$ cat src/rtl/water_dispenser_controller_if.sv
`default_nettype none
// ============================================================================
// Module   : water_dispenser_controller_if
// Purpose  : Button/switch inputs and valve/display outputs of the dispenser
// Revision : 1.0  initial release
// ============================================================================
interface water_dispenser_controller_if #(
   parameter int RADIX       = 10,
   parameter int DIGIT_COUNT = 4,
   parameter int TIME_WIDTH  = 14
);
   localparam int c_COUNT_WIDTH = $clog2(DIGIT_COUNT + 1);

   logic [RADIX-1:0]         switches;
   logic                     button_add;
   logic                     button_ok;
   logic                     button_cancel;
   logic [TIME_WIDTH-1:0]    entered_time;
   logic [TIME_WIDTH-1:0]    remaining_time;
   logic [c_COUNT_WIDTH-1:0] digit_count;
   logic                     valve_open;
   logic                     done_pulse;
   logic [1:0]               state_code;

   modport master (
      output switches, button_add, button_ok, button_cancel,
      input  entered_time, remaining_time, digit_count, valve_open, done_pulse, state_code
   );

   modport slave (
      input  switches, button_add, button_ok, button_cancel,
      output entered_time, remaining_time, digit_count, valve_open, done_pulse, state_code
   );
endinterface

`default_nettype wire

$ cat src/rtl/water_dispenser_controller.sv
`default_nettype none
// ============================================================================
// Module   : water_dispenser_controller
// Purpose  : Keypad time entry, timed valve dispense and completion pulse
// Revision : 1.0  initial release
// ============================================================================
module water_dispenser_controller #(
   parameter int RADIX            = 10,
   parameter int DIGIT_COUNT      = 4,
   parameter int TIME_WIDTH       = 14,
   parameter int TICKS_PER_SECOND = 50000000
) (
   input wire logic                    clock,
   input wire logic                    reset,
   water_dispenser_controller_if.slave bus
);
   localparam int c_COUNT_WIDTH = $clog2(DIGIT_COUNT + 1);
   localparam int c_DIGIT_WIDTH = (RADIX > 1) ? $clog2(RADIX) : 1;
   localparam int c_TICK_WIDTH  = $clog2(TICKS_PER_SECOND);

   localparam logic [c_TICK_WIDTH-1:0]  c_TICK_LAST  = c_TICK_WIDTH'(TICKS_PER_SECOND - 1);
   localparam logic [c_COUNT_WIDTH-1:0] c_DIGITS_MAX = c_COUNT_WIDTH'(DIGIT_COUNT);
   localparam logic [TIME_WIDTH-1:0]    c_RADIX_T    = TIME_WIDTH'(RADIX);

   localparam logic [1:0] c_ENTRY      = 2'd0;
   localparam logic [1:0] c_DISPENSING = 2'd1;
   localparam logic [1:0] c_DONE       = 2'd2;

   generate
      if (RADIX ** DIGIT_COUNT - 1 >= 2 ** TIME_WIDTH) begin : g_time_width_check
         $error("TIME_WIDTH cannot hold RADIX**DIGIT_COUNT-1");
      end
      if (TICKS_PER_SECOND < 2) begin : g_tick_check
         $error("TICKS_PER_SECOND must be at least 2");
      end
   endgenerate

   logic [1:0]               r_state;
   logic [TIME_WIDTH-1:0]    r_entered;
   logic [TIME_WIDTH-1:0]    r_remaining;
   logic [c_COUNT_WIDTH-1:0] r_digits;
   logic [c_TICK_WIDTH-1:0]  r_tick;
   logic                     r_valve;
   logic                     r_done;
   logic                     r_prev_add;
   logic                     r_prev_ok;
   logic                     r_prev_cancel;

   logic [1:0]               w_state_nxt;
   logic [TIME_WIDTH-1:0]    w_entered_nxt;
   logic [TIME_WIDTH-1:0]    w_remaining_nxt;
   logic [c_COUNT_WIDTH-1:0] w_digits_nxt;
   logic [c_TICK_WIDTH-1:0]  w_tick_nxt;
   logic                     w_valve_nxt;
   logic                     w_done_nxt;

   logic                     w_add_rise;
   logic                     w_ok_rise;
   logic                     w_cancel_press;
   logic                     w_ok_press;
   logic                     w_add_press;
   logic                     w_any_switch;
   logic [c_DIGIT_WIDTH-1:0] w_digit;
   logic                     w_add_accept;
   logic                     w_ok_accept;
   logic                     w_tick_last;
   logic                     w_last_second;
   logic [TIME_WIDTH-1:0]    w_shifted;

   // A higher-priority press masks lower ones even when it is itself ignored.
   assign w_add_rise     = bus.button_add & ~r_prev_add;
   assign w_ok_rise      = bus.button_ok & ~r_prev_ok;
   assign w_cancel_press = bus.button_cancel & ~r_prev_cancel;
   assign w_ok_press     = w_ok_rise & ~w_cancel_press;
   assign w_add_press    = w_add_rise & ~w_ok_rise & ~w_cancel_press;

   always_comb begin
      w_digit = '0;
      for (int i = RADIX - 1; i >= 0; i--) begin
         if (bus.switches[i]) begin
            w_digit = c_DIGIT_WIDTH'(i);
         end
      end
   end

   assign w_any_switch  = |bus.switches;
   assign w_add_accept  = w_add_press && w_any_switch && (r_digits < c_DIGITS_MAX);
   assign w_ok_accept   = w_ok_press && (r_entered != '0);
   assign w_tick_last   = (r_tick == c_TICK_LAST);
   assign w_last_second = (r_remaining == TIME_WIDTH'(1));
   assign w_shifted     = r_entered * c_RADIX_T + TIME_WIDTH'(w_digit);

   always_ff @(posedge clock or posedge reset) begin
      if (reset) begin
         r_state       <= c_ENTRY;
         r_entered     <= '0;
         r_remaining   <= '0;
         r_digits      <= '0;
         r_tick        <= '0;
         r_valve       <= 1'b0;
         r_done        <= 1'b0;
         r_prev_add    <= 1'b1;
         r_prev_ok     <= 1'b1;
         r_prev_cancel <= 1'b1;
      end else begin
         r_state       <= w_state_nxt;
         r_entered     <= w_entered_nxt;
         r_remaining   <= w_remaining_nxt;
         r_digits      <= w_digits_nxt;
         r_tick        <= w_tick_nxt;
         r_valve       <= w_valve_nxt;
         r_done        <= w_done_nxt;
         r_prev_add    <= bus.button_add;
         r_prev_ok     <= bus.button_ok;
         r_prev_cancel <= bus.button_cancel;
      end
   end

   always_comb begin
      w_state_nxt = r_state;
      case (r_state)
         c_ENTRY: begin
            if (w_ok_accept) begin
               w_state_nxt = c_DISPENSING;
            end
         end
         c_DISPENSING: begin
            if (w_cancel_press) begin
               w_state_nxt = c_ENTRY;
            end else if (w_tick_last && w_last_second) begin
               w_state_nxt = c_DONE;
            end
         end
         c_DONE:  w_state_nxt = c_ENTRY;
         default: w_state_nxt = c_ENTRY;
      endcase
   end

   always_comb begin
      w_entered_nxt   = r_entered;
      w_remaining_nxt = r_remaining;
      w_digits_nxt    = r_digits;
      w_tick_nxt      = r_tick;
      case (r_state)
         c_ENTRY: begin
            if (w_cancel_press) begin
               w_entered_nxt = '0;
               w_digits_nxt  = '0;
            end else if (w_ok_accept) begin
               w_remaining_nxt = r_entered;
               w_tick_nxt      = '0;
            end else if (w_add_accept) begin
               w_entered_nxt = w_shifted;
               w_digits_nxt  = r_digits + c_COUNT_WIDTH'(1);
            end
         end
         c_DISPENSING: begin
            if (w_cancel_press) begin
               w_entered_nxt   = '0;
               w_digits_nxt    = '0;
               w_remaining_nxt = '0;
               w_tick_nxt      = '0;
            end else if (w_tick_last) begin
               w_tick_nxt      = '0;
               w_remaining_nxt = r_remaining - TIME_WIDTH'(1);
            end else begin
               w_tick_nxt = r_tick + c_TICK_WIDTH'(1);
            end
         end
         default: begin
            w_entered_nxt   = '0;
            w_digits_nxt    = '0;
            w_remaining_nxt = '0;
            w_tick_nxt      = '0;
         end
      endcase
   end

   assign w_valve_nxt = (w_state_nxt == c_DISPENSING);
   assign w_done_nxt  = (w_state_nxt == c_DONE);

   assign bus.entered_time   = r_entered;
   assign bus.remaining_time = r_remaining;
   assign bus.digit_count    = r_digits;
   assign bus.valve_open     = r_valve;
   assign bus.done_pulse     = r_done;
   assign bus.state_code     = r_state;

endmodule

`default_nettype wire

$ cat src/flat_wrapper.sv
// flat-port wrapper written by rule: the top's interface ports become plain ports
module water_dispenser_controller_flat 
#(
   parameter int RADIX            = 10,
   parameter int DIGIT_COUNT      = 4,
   parameter int TIME_WIDTH       = 14,
   parameter int TICKS_PER_SECOND = 50000000
)
  (clock, reset, bus_switches, bus_button_add, bus_button_ok, bus_button_cancel, bus_entered_time, bus_remaining_time, bus_digit_count, bus_valve_open, bus_done_pulse, bus_state_code);
  water_dispenser_controller_if #(.RADIX(RADIX), .DIGIT_COUNT(DIGIT_COUNT), .TIME_WIDTH(TIME_WIDTH)) bus_i ();
  input wire logic clock;
  input wire logic reset;
  input wire logic [$bits(bus_i.switches)-1:0] bus_switches;
  input wire logic [$bits(bus_i.button_add)-1:0] bus_button_add;
  input wire logic [$bits(bus_i.button_ok)-1:0] bus_button_ok;
  input wire logic [$bits(bus_i.button_cancel)-1:0] bus_button_cancel;
  output wire logic [$bits(bus_i.entered_time)-1:0] bus_entered_time;
  output wire logic [$bits(bus_i.remaining_time)-1:0] bus_remaining_time;
  output wire logic [$bits(bus_i.digit_count)-1:0] bus_digit_count;
  output wire logic [$bits(bus_i.valve_open)-1:0] bus_valve_open;
  output wire logic [$bits(bus_i.done_pulse)-1:0] bus_done_pulse;
  output wire logic [$bits(bus_i.state_code)-1:0] bus_state_code;
  assign bus_i.switches = bus_switches;
  assign bus_i.button_add = bus_button_add;
  assign bus_i.button_ok = bus_button_ok;
  assign bus_i.button_cancel = bus_button_cancel;
  assign bus_entered_time = bus_i.entered_time;
  assign bus_remaining_time = bus_i.remaining_time;
  assign bus_digit_count = bus_i.digit_count;
  assign bus_valve_open = bus_i.valve_open;
  assign bus_done_pulse = bus_i.done_pulse;
  assign bus_state_code = bus_i.state_code;
  water_dispenser_controller #(.RADIX(RADIX), .DIGIT_COUNT(DIGIT_COUNT), .TIME_WIDTH(TIME_WIDTH), .TICKS_PER_SECOND(TICKS_PER_SECOND)) u_core (.clock(clock), .reset(reset), .bus(bus_i));
endmodule
$ cat config.mk
export PLATFORM = ihp-sg13g2
export DESIGN_NAME = water_dispenser_controller_flat
export DESIGN_NICKNAME = d
export VERILOG_FILES = /design/src/rtl/water_dispenser_controller_if.sv /design/src/rtl/water_dispenser_controller.sv /design/src/flat_wrapper.sv
export SDC_FILE = /design/constraint.sdc
export NUM_CORES = 1
export LEC_CHECK = 0
export BUFFER_PORTS_ARGS = -buffer_cell sg13g2_buf_2
export CORE_ASPECT_RATIO = 0.5
export CORE_MARGIN = 20
export CORE_UTILIZATION = 50
export DETAILED_ROUTE_END_ITERATION = 12
export PLACE_DENSITY_LB_ADDON = 0.12
export SYNTH_ARGS = -nofsm -noshare
export SYNTH_HDL_FRONTEND = slang
export SYNTH_SLANG_ARGS = --single-unit
$ cat constraint.sdc
create_clock -name clock -period 2.5 [get_ports clock]
set_clock_uncertainty 0.2 [all_clocks]
set_input_delay 0.375 -clock clock [delete_from_list [all_inputs] [get_ports clock]]
set_output_delay 0.375 -clock clock [all_outputs]
set_load 0.01 [all_outputs]
* Word level (Yosys, flattened, before mapping) *
Cells that the tools add are included.

word-level totals
  input port bits = 15
  logic and storage cells = 82
  bits in registers = 64
  output and inout bits = 35

cells by class
  multiply operators = 1
  $add $sub $neg = 4
  bitwise operators = 11
  reduce and logical (&&, ||, !) cells = 10
  order comparisons = 1
  mux-type cells = 34
  equality and inequality tests = 11

operators by type and width
  cell                     count
  $mux W14                 8
  $mux W26                 4
  $pmux W14 S2             2
  $pmux W26 S2             1
  $mux W4                  10
  $add A26 B1 Y26 const B  1
  $eq A26 B26 Y1 const B   1
  $add A14 B4 Y14          1
  $eq A14 B1 Y1 const B    1
  $mul A14 B3 Y13 const B  1
  $reduce_bool A14 Y1      1
  $sub A14 B1 Y14 const B  1
  $mux W3                  4
  $reduce_or A10 Y1        1
  $and A1 B1 Y1            6
  $mux W2                  3
  $ne A3 B1 Y1 const B     2
  $pmux W3 S2              1
  $reduce_and A3 Y1        2
  $not A1 Y1               5
  $eq A2 B1 Y1 const B     2
  $logic_and A1 B1 Y1      4
  $ne A2 B1 Y1 const B     2
  $pmux W2 S2              1
  7 further kinds          7

* Depth between registers and ports, before layout *
Gate-level depths: netlist (run 1).

  word-level depth = 15
  mapped depth = 12
  depth with buffers taken out = 9

* Worst setup path before layout (run 1) *
OpenSTA, ideal clock, no wires.

  path kind = input port to flip-flop
  start point = input bus_switches[6]
  end point = register u_core.r_entered[12] (netlist: u_core.bus.entered_time[12])
  cell stages on the path = 9
  arrival time = 1.710 ns
  setup time = 0.119 ns
  setup slack = 0.471 ns
  required time = 2.181 ns
  path buffers = 0
  path through = nor4_2 -> mux2_1 -> o21ai_1 -> a221oi_1 -> nand3_1 -> or3_1 -> nor3_1 -> a221oi_1 -> a21o_1

between the ends
  word-level cells in the longest chain between the ends = 12

ends and longest elaborated chain
  what                   RTL line                           text
  start, declared        flat_wrapper.sv:13                 input wire logic [$bits(bus_i.switches)-1:0] bus_switches;
  $mux W4 (7 in series)  water_dispenser_controller.sv:80   if (bus.switches[i]) begin
  $add A14 B4 Y14        water_dispenser_controller.sv:91   assign w_shifted = r_entered * c_RADIX_T + TIME_WIDTH'(w_digit);
  $mux W14               water_dispenser_controller.sv:152  end else if (w_add_accept) begin
  $mux W14               water_dispenser_controller.sv:149  end else if (w_ok_accept) begin
  $mux W14               water_dispenser_controller.sv:146  if (w_cancel_press) begin
  $pmux W14 S2           water_dispenser_controller.sv:144  case (r_state)
  end signal, assigned   water_dispenser_controller.sv:107  r_entered <= w_entered_nxt;
  end, declared          water_dispenser_controller.sv:39   logic [TIME_WIDTH-1:0] r_entered;

Several ways; a longest one is shown, not always the timed one. The select of a mux whose other input is x is not followed.
A chain may end at the register's enable or synchronous reset.

* Worst setup path in the final report (run 1) *
  start point = register u_core.r_entered[3] (netlist: u_core.bus.entered_time[3])
  end point = register u_core.r_entered[12] (netlist: u_core.bus.entered_time[12])

between the ends
  word-level cells in the longest chain between the ends = 6

ends and longest elaborated chain
  what             RTL line
  $mul A14 B3 Y13  water_dispenser_controller.sv:91
  $add A14 B4 Y14  water_dispenser_controller.sv:91
  $mux W14         water_dispenser_controller.sv:152
  $mux W14         water_dispenser_controller.sv:149
  $mux W14         water_dispenser_controller.sv:146
  $pmux W14 S2     water_dispenser_controller.sv:144

Several ways; a longest one is shown, not always the timed one. The select of a mux whose other input is x is not followed.

==> metrics.csv, run 1 <==
metric,value,unit
Startpoint Class,flip-flop,
CTS Root Buffer Type,buf_8,
status,finished with violations,
crit-path max FO,8,
GPL Wtd Cong,0.472,
final hold violations,0,
vias in the first global route,4221,
final instance area,9120,sq um
failing checks,fanout limit,
Ys Warns,1,
CTS resizes,0,
Area after DPL,8340,sq um
synth top area cells,"dfrbpq_1, o21ai_1, nor2_1",
Critical Path RT,2470,ps
routed len/inst,23.5,microns
Worst VDD drop,5210,uV
Core Rows,22,
RSZ-0062 raised after global routing,false,
Synth Cell Area,7840,sq um
drt via density,6.38,
Most used DFF post-synth,dfrbpq_1,
max-cap violations,0,
max-fanout violation count,1,
# H-tree levels,4,
LEAKAGE,395,nW
Yosys cell types,32,
"area leader, netlist",dfrbpq_1,
fillers,818,
Std-Cell Core Area,14700,sq um
IO Count,50,
post-synthesis xor/xnor area fraction,6.85,%
Die Ht,129,microns
Metal3 wire len,6680,microns
Worst EP arrival,2140,ps
Antenna Cells,0,
simple-gate share of the synthesized area,27.0,%
syn avg cell area,13.8,sq um
Max clock buf depth,2,
final setup vio count,0,
Setup crit end kind,flip-flop,
tap cells,0,
Metal2 wire length,8360,microns
Num CTS Buffers,17,
critical path type,reg2reg,
ANT nets after route,0,
CTS tree,built,
Final period util,86.8,%
Fmax,461,MHz
synthesis-stage register bit count,62,
die width,217,microns
DRT Pass-1 Iters,4,
global-route wire length before repair,25100,microns
WL final,15300,microns
Min-Delay Path Class,in2reg,
clk slew on worst S/H paths,30,ps
largest family of logic cells by synthesized area,simple AND/OR/NAND/NOR gates,
Synth top area share,38.8,%
Post-Synthesis Cells,569,
share of the yosys chip area belonging to registers,38.8,%
"Net Count, Synth",584,
multiplexer share of the synthesized area,0.695,%
Initial DRC Count,231,
vias,4152,
initial antenna violation count,0,
worst-skew pair later-pin latency,300,ps
nets,666,
max_slew headroom,82.8,%
Clock Sinks,62,
worst-margin pin slew,430,ps
Compound-Gate Fraction of Synth Area,20.4,%
Die ar.,27900,sq um
Metal4 wire length,288,microns
DP HPWL,11800,microns
P per Cell Area,549,nW/um^2
total gr overflow,0,
Final Max Tran Viols,0,
port bufs,49,
DRC viols,0,
area delta synth->final,16.4,%
aggregate global-route resource usage,7.56,%
pin count of the biggest net entering global routing,17,
Starting Density,53.3,%
final setup TNS,0,ps
final worst path period need,2170,ps
share of cells above drive strength 1,11.7,%
-- routing by layer --
layer	part of all wire (%)	vias up	global-route usage [%]
Metal1	-	2206	-
Metal2	55	1881	19.2
Metal3	44	65	12.0
Metal4	1.9	0	0
Metal5	0	-	0
-- cells in the final DEF, fill, tap and decap left out, types with 12 or more instances in the layout --
cell      count
a21o_1       14
a21oi_1      24
a22oi_1      16
and2_1       22
buf_1        52
buf_16       16
buf_2        53
dfrbpq_1     62
inv_1        28
nand2_1      43
nand3_1      23
nand4_1      12
nor2_1       54
nor2b_1      12
nor3_1       20
nor4_1       12
o21ai_1     101
xnor2_1      26
-- through the flow --
stage	power, mW	instances	hold slack, ps	worst slack, ps	utilization (%)
finish	5.00	651	14.7	330	62.1
global route	5.30	651	2.46	109	62.1
CTS	5.03	651	0.613	329	62.1
detailed placement	3.70	631	85.8	189	56.8
global placement	3.68	631	88.4	223	56.8
floorplan	3.16	569	69.7	471	-
-- critical path, cell delays in order, from the launching register on --
cell and delay (ps):
dfrbpq_1 290, buf_2 170, buf_2 110, nor2b_1 120, a221oi_1 90, nand3b_1 190
nand4_1 90, nand4_1 230, xor2_1 200, nand3_1 110, a221oi_1 170, a21o_1 100
-- power by group --
group / switching [mW] / internal (mW)
Sequential: 0.219 / 1.68
Combinational: 1.06 / 0.732
Clock: 0.355 / 0.958
-- cells by family after synthesis --
logic type	count (synthesis)
mux	3
compound gates	163
simple gates	235
xor+xnor	37
flops	62
buf+inv	69
-- synthesized netlist by cell type, types with 4 or more instances --
master,instances
o21ai_1,101
dfrbpq_1,62
nor2_1,54
nand2_1,43
buf_1,30
inv_1,26
xnor2_1,26
a21oi_1,24
nand3_1,23
and2_1,22
nor3_1,20
a22oi_1,16
a21o_1,14
nand4_1,12
nor2b_1,12
nor4_1,12
xor2_1,11
buf_2,10
or2_1,9
a221oi_1,8
nand2b_1,7
nand3b_1,5
or3_1,4
-- timing repair --
action | CTS | global route
setup buffers | 0 | 0
endpoints found under the hold margin | 1 | 0
hold buffers | 1 | 0
-- registers in the layout, summed over array words and instances, names as in the netlist --
name	flops
u_core.bus.digit_count	3
u_core.bus.done_pulse	1
u_core.bus.entered_time	14
u_core.bus.remaining_time	14
u_core.bus.state_code	1
u_core.r_prev_add	1
u_core.r_prev_cancel	1
u_core.r_prev_ok	1
u_core.r_tick	26
-- final timing paths --
path,startpoint,end,slack [ps],cells after the start
max reg2reg,u_core.bus.entered_time[3],u_core.bus.entered_time[12],330,11
min in group asynchronous,reset,u_core.r_tick[5],180,2
min,bus_button_cancel,u_core.r_prev_cancel,10,2
max,u_core.bus.entered_time[3],u_core.bus.entered_time[12],330,11
max in group asynchronous,reset,u_core.r_prev_add,1390,4
min reg2reg,u_core.r_tick[5],u_core.r_tick[5],90,1
-- area by class of cell --
| type | instances | area (sq um) | area share, % |
|---|---|---|---|
| inverter | 26 | 142 | 1.55 |
| clock buffer | 17 | 749 | 8.22 |
| timing repair buffer | 106 | 875 | 9.59 |
| clock inverter | 2 | 10.9 | 0.119 |
| multi-input combinational | 438 | 4310 | 47.2 |
| sequential | 62 | 3040 | 33.3 |
Note: power is estimated with default switching activity, not from simulation.
==> run 2: changes to the inputs <==
ABC_CLOCK_PERIOD_IN_PS = 2500   (was default)
CORE_UTILIZATION = 40   (was 50)
PLACE_DENSITY = 0.56   (was default)
PLACE_DENSITY_LB_ADDON = default   (was 0.12)
==> run 2 against run 1 <==
  * The flow still finishes with violations (fanout limit)
  * Wire length up 4.4%
  * Setup slack better by 58 ps
  * Maximum frequency grew 2.8%
  * Global-route usage decreased by 1.1 points
  * Cell count is 0.46% higher
==> metrics.csv, run 2 (synthesized netlist as in run 1, its figures left out) <==
metric,value,unit,change
max-fanout violation count,1,,unchanged
Core Rows,25,,was 22
final hold violations,0,,unchanged
share of cells above drive strength 1,11.2,%,was 11.7%
most frequent cells in the layout,"o21ai_1, dfrbpq_1, buf_1",,"was o21ai_1, dfrbpq_1, nor2_1"
final setup vio count,0,,unchanged
Metal3 wire len,6800,microns,was 6680 microns
Metal4 wire length,105,microns,was 288 microns
Final WS setup,388,ps,was 330 ps
Starting Density,41.9,%,was 53.3%
vias in the first global route,4160,,"was 4,221"
status,finished with violations,,unchanged
pre-CTS WS,157,ps,was 189 ps
routed len/inst,24.5,microns,was 23.5 microns
CTS tree,built,,unchanged
critical path type,reg2reg,,unchanged
initial antenna violation count,0,,unchanged
Std-Cell Core Area,18700,sq um,"was 14,700 sq um"
Biggest register,u_core.r_tick,,unchanged
Metal2 wire length,9100,microns,was 8360 microns
nets,669,,was 666
worst-skew pair later-pin latency,290,ps,was 300 ps
Clock Sinks,62,,unchanged
Hold Worst Slack,27.8,ps,was 14.7 ps
vias,4090,,"was 4,152"
Worst EP arrival,2090,ps,was 2140 ps
Min-Delay Path Class,in2reg,,unchanged
worst-margin pin slew,435,ps,was 430 ps
global-route wire length before repair,25700,microns,"was 25,100 microns"
DRC viols,0,,unchanged
final setup TNS,0,ps,unchanged
"most common cell after layout, fill and taps aside",o21ai_1,,unchanged
Final Power,5.01,mW,was 5.00 mW
drt via density,6.25,,was 6.38
LEAKAGE,642,nW,was 395 nW
IO Count,50,,unchanged
Fmax,474,MHz,was 461 MHz
CTS resizes,0,,unchanged
P per Cell Area,548,nW/um^2,was 549 nW/um^2
# H-tree levels,4,,unchanged
Final period util,84.5,%,was 86.8%
GPL Wtd Cong,0.459,,was 0.472
DP HPWL,12600,microns,"was 11,800 microns"
Area after DPL,8350,sq um,was 8340 sq um
failing checks,fanout limit,,unchanged
Max clock buf depth,2,,unchanged
DRT Pass-1 Iters,4,,unchanged
final worst path period need,2110,ps,was 2170 ps
total gr overflow,0,,unchanged
RSZ-0062 raised after global routing,false,,unchanged
clk slew on worst S/H paths,30,ps,about the same
ANT nets after route,0,,unchanged
WL final,16000,microns,"was 15,300 microns"
max-cap violations,0,,unchanged
max_slew headroom,82.6,%,was 82.8%
Antenna Cells,0,,unchanged
port bufs,49,,unchanged
tap cells,0,,unchanged
Critical Path RT,2480,ps,was 2470 ps
crit-path max FO,8,,unchanged
Die Ht,139,microns,was 129 microns
Final Max Tran Viols,0,,unchanged
die width,238,microns,was 217 microns
pin count of the biggest net entering global routing,17,,unchanged
Worst VDD drop,8130,uV,was 5210 uV
Die ar.,33100,sq um,"was 27,900 sq um"
max reg flops,26,,unchanged
final instance area,9140,sq um,was 9120 sq um
Num CTS Buffers,17,,unchanged
area delta synth->final,16.7,%,was 16.4%
aggregate global-route resource usage,6.43,%,was 7.56%
CTS Root Buffer Type,buf_8,,unchanged
Initial DRC Count,144,,was 231
setup bufs post-CTS,0,,unchanged
Setup crit end kind,flip-flop,,unchanged
Startpoint Class,flip-flop,,unchanged
"Hold-fix buffers, CTS",1,,unchanged
## run 2: cell types whose count changed in the layout (fill, tap and decap cells not counted), sizes merged
cell         change
dlygate4sd3      +1
buf              +2
## run 2: path summary, 6_finish.rpt
path | startpoint | to | slack, ps | cells after the start
setup reg to reg | u_core.bus.entered_time[5] | u_core.bus.entered_time[12] | 390 | 10
hold / removal | bus_button_ok | u_core.r_prev_ok | 30 | 2
hold reg to reg | u_core.r_tick[5] | u_core.r_tick[5] | 90 | 1
max in group asynchronous | reset | u_core.r_tick[25] | 1340 | 4
setup / recovery | u_core.bus.entered_time[5] | u_core.bus.entered_time[12] | 390 | 10
min in group asynchronous | reset | u_core.r_tick[11] | 220 | 2
## run 2: worst max-delay path: stages (launching register included)
cell and delay, ps:
dfrbpq_1 280, buf_1 200, o21ai_1 80, o21ai_1 140, nand3b_1 200, nand4_1 100
nand4_1 240, xor2_1 210, nand3_1 100, a221oi_1 170, a21o_1 100
## run 2: final cells by class
cell class / count / area [sq um]
flip-flops and latches: 62 / 3040
clock buffers: 17 / 749
inverters: 26 / 142
repair buffers: 109 / 900
multi-input cells: 438 / 4310
clock inverters: 2 / 10.9
fillers: 1136 / 9540
## run 2: per-stage QoR
stage          std cells  util, %
2_1_floorplan        569        -
3_3_place_gp         633     44.7
3_5_place_dp         633     44.7
4_1_cts              653     48.8
5_1_grt              654     48.9
6_report             654     48.9
## run 2: layer usage
metal	GRT usage [%]	vias to the layer above	share of wire [%]
Metal4	0	0	0.66
Metal3	10.1	28	42
Metal2	16.3	1855	57
Metal5	0	-	0
Metal1	-	2207	-
## run 2: where the power goes
group | switching, mW | total (mW) | internal (mW)
logic | 1.09 | 1.82 | 0.729
registers | 0.204 | 1.88 | 1.68
clock network | 0.357 | 1.31 | 0.957
==> run 3: changes to the inputs <==
ABC_CLOCK_PERIOD_IN_PS = 2200   (was 2500)
clock period = 2.2 ns   (was 2.5 ns; I/O delays follow)
==> run 3 against run 2 <==
  * The run still ends with fanout limit unresolved
  * Critical path type unchanged
  * Clock power rose by 14%
  * First-iteration DRC count rose by 57%
  * Via count rose by 2.7%
  * Setup slack got worse by 200 ps
  * Cell area rose by 2.1%
  * Count of clock-buffer cells in the layout did not move
  * Combinational power rose by 18%
  * Core utilization rose by 1.0 points
  * Cell count rose by 3.1%
  * Global-route usage rose by 0.24 points
  * Flip-flop and latch count did not move
  * Critical path depth did not move
==> metrics.csv, run 3 (synthesized netlist as in run 1, its figures left out) <==
metric,value,unit,change
Num CTS Buffers,17,,unchanged
Antenna Cells,0,,unchanged
nets,689,,was 669
status,finished with violations,,unchanged
Clock Sinks,62,,unchanged
"Core Util, Final",50.0,%,was 48.9%
Initial DRC Count,226,,was 144
fillers,1111,,"was 1,136"
max reg flops,26,,unchanged
max-cap violations,0,,unchanged
vias in the first global route,4354,,"was 4,160"
CTS tree,built,,unchanged
failing checks,fanout limit,,unchanged
max-fanout violation count,1,,unchanged
final setup TNS,0,ps,unchanged
Worst EP arrival,1990,ps,was 2090 ps
Final Max Tran Viols,0,,unchanged
IO Count,50,,unchanged
Die Ht,139,microns,unchanged
# H-tree levels,4,,unchanged
die width,238,microns,unchanged
drt via density,6.23,,was 6.25
DP HPWL,12800,microns,"was 12,600 microns"
worst-skew pair later-pin latency,300,ps,was 290 ps
area delta synth->final,19.1,%,was 16.7%
R2R depth,10,,unchanged
ANT nets after route,0,,unchanged
clk slew on worst S/H paths,30,ps,about the same
pin count of the biggest net entering global routing,17,,unchanged
most frequent cells in the layout,"o21ai_1, buf_1, dfrbpq_1",,"was o21ai_1, dfrbpq_1, buf_1"
RSZ-0062 raised after global routing,false,,unchanged
Critical Path RT,2180,ps,was 2480 ps
vias,4199,,"was 4,090"
Final period util,91.5,%,was 84.5%
Setup crit end kind,flip-flop,,unchanged
total gr overflow,0,,unchanged
Min-Delay Path Class,in2reg,,unchanged
max_slew headroom,83.2,%,was 82.6%
CTS Root Buffer Type,buf_8,,unchanged
final worst path period need,2010,ps,was 2110 ps
worst setup path end,u_core.bus.entered_time[12],,unchanged
aggregate global-route resource usage,6.67,%,was 6.43%
DRT Pass-1 Iters,4,,unchanged
worst-margin pin slew,422,ps,was 435 ps
final hold violations,0,,unchanged
P per Cell Area,619,nW/um^2,was 548 nW/um^2
crit-path max FO,7,,was 8
Fmax,497,MHz,was 474 MHz
reg-to-reg critical path startpoint,u_core.bus.entered_time[3],,was u_core.bus.entered_time[5]
Std-Cell Core Area,18700,sq um,unchanged
WL final,16500,microns,"was 16,000 microns"
RR Endpoint,u_core.bus.entered_time[12],,unchanged
Reg area,3040,sq um,about the same
Starting Density,41.9,%,unchanged
final setup vio count,0,,unchanged
critical path type,reg2reg,,unchanged
share of cells above drive strength 1,12.2,%,was 11.2%
Biggest register,u_core.r_tick,,unchanged
pre-CTS WS,88.4,ps,was 157 ps
Hold Worst Slack,44.3,ps,was 27.8 ps
start point of the critical path,u_core.bus.entered_time[3],,was u_core.bus.entered_time[5]
"most common cell after layout, fill and taps aside",o21ai_1,,unchanged
GPL Wtd Cong,0.459,,about the same
tap cells,0,,unchanged
Final WS setup,188,ps,was 388 ps
initial antenna violation count,0,,unchanged
reg2reg setup slack,190,ps,was 390 ps
Final Power,5.77,mW,was 5.01 mW
Startpoint Class,flip-flop,,unchanged
Die ar.,33100,sq um,unchanged
Worst VDD drop,9220,uV,was 8130 uV
routed len/inst,24.5,microns,about the same
Max clock buf depth,2,,unchanged
global-route wire length before repair,26500,microns,"was 25,700 microns"
Core Rows,25,,unchanged
LEAKAGE,634,nW,was 642 nW
DRC viols,0,,unchanged
footprint of the multi-input gates,4320,sq um,was 4310 sq um
port bufs,49,,unchanged
[run 3: layout make-up]
cell class	instances	share of cell area [%]
multi-input cells	438	46.3
flip-flops and latches	62	32.6
repair buffers	129	11.5
clock buffers	17	8.03
inverters	26	1.52
clock inverters	2	0.117
[run 3: power by group]
part	switching, mW	internal, mW	total, mW
Clock	0.399	1.09	1.49
Sequential	0.234	1.91	2.14
Combinational	1.27	0.872	2.15
[run 3: worst min-delay path by stage]
stage | start | end | cells after the start
global placement | u_core.r_tick[5] | u_core.r_tick[5] | 1
finish | bus_switches[0] | u_core.bus.entered_time[0] | 3
global route | bus_switches[0] | u_core.bus.entered_time[0] | 3
floorplan | u_core.r_tick[21] | u_core.r_tick[21] | 1
detailed placement | u_core.r_tick[5] | u_core.r_tick[5] | 1
CTS | bus_switches[0] | u_core.bus.entered_time[0] | 3
[run 3: stage by stage]
stage | cell area, sq um | instances
final | 9340 | 674
after CTS | 9310 | 673
after global routing | 9340 | 674
after detailed placement | 8500 | 651
after global placement | 8500 | 651
after floorplan | 7840 | 569
[run 3: worst max-delay path, cell delays in order, from the launching register on]
cell      delay, ps
dfrbpq_1        240
buf_1           140
xor2_1          180
and3_1          150
o21ai_1          60
a221oi_1        210
nand3_1         180
or3_1           200
nor3_1          110
a221oi_1         90
a21o_1          130
[run 3: metal layers]
| layer | up-vias | track usage [%] | routed length (microns) |
|---|---|---|---|
| Metal1 | 2250 | - | - |
| Metal2 | 1909 | 16.7 | 9320 |
| Metal3 | 38 | 10.7 | 7030 |
| Metal4 | 2 | 0 | 128 |
| Metal5 | - | 0 | 14 |
[run 3: timing repair]
item                                   in CTS  in global routing
setup buffers                               0                  1
resized for setup                           0                  3
hold buffers                                3                  0
setup endpoints to repair                   0                  2
endpoints found under the hold margin       3                  0
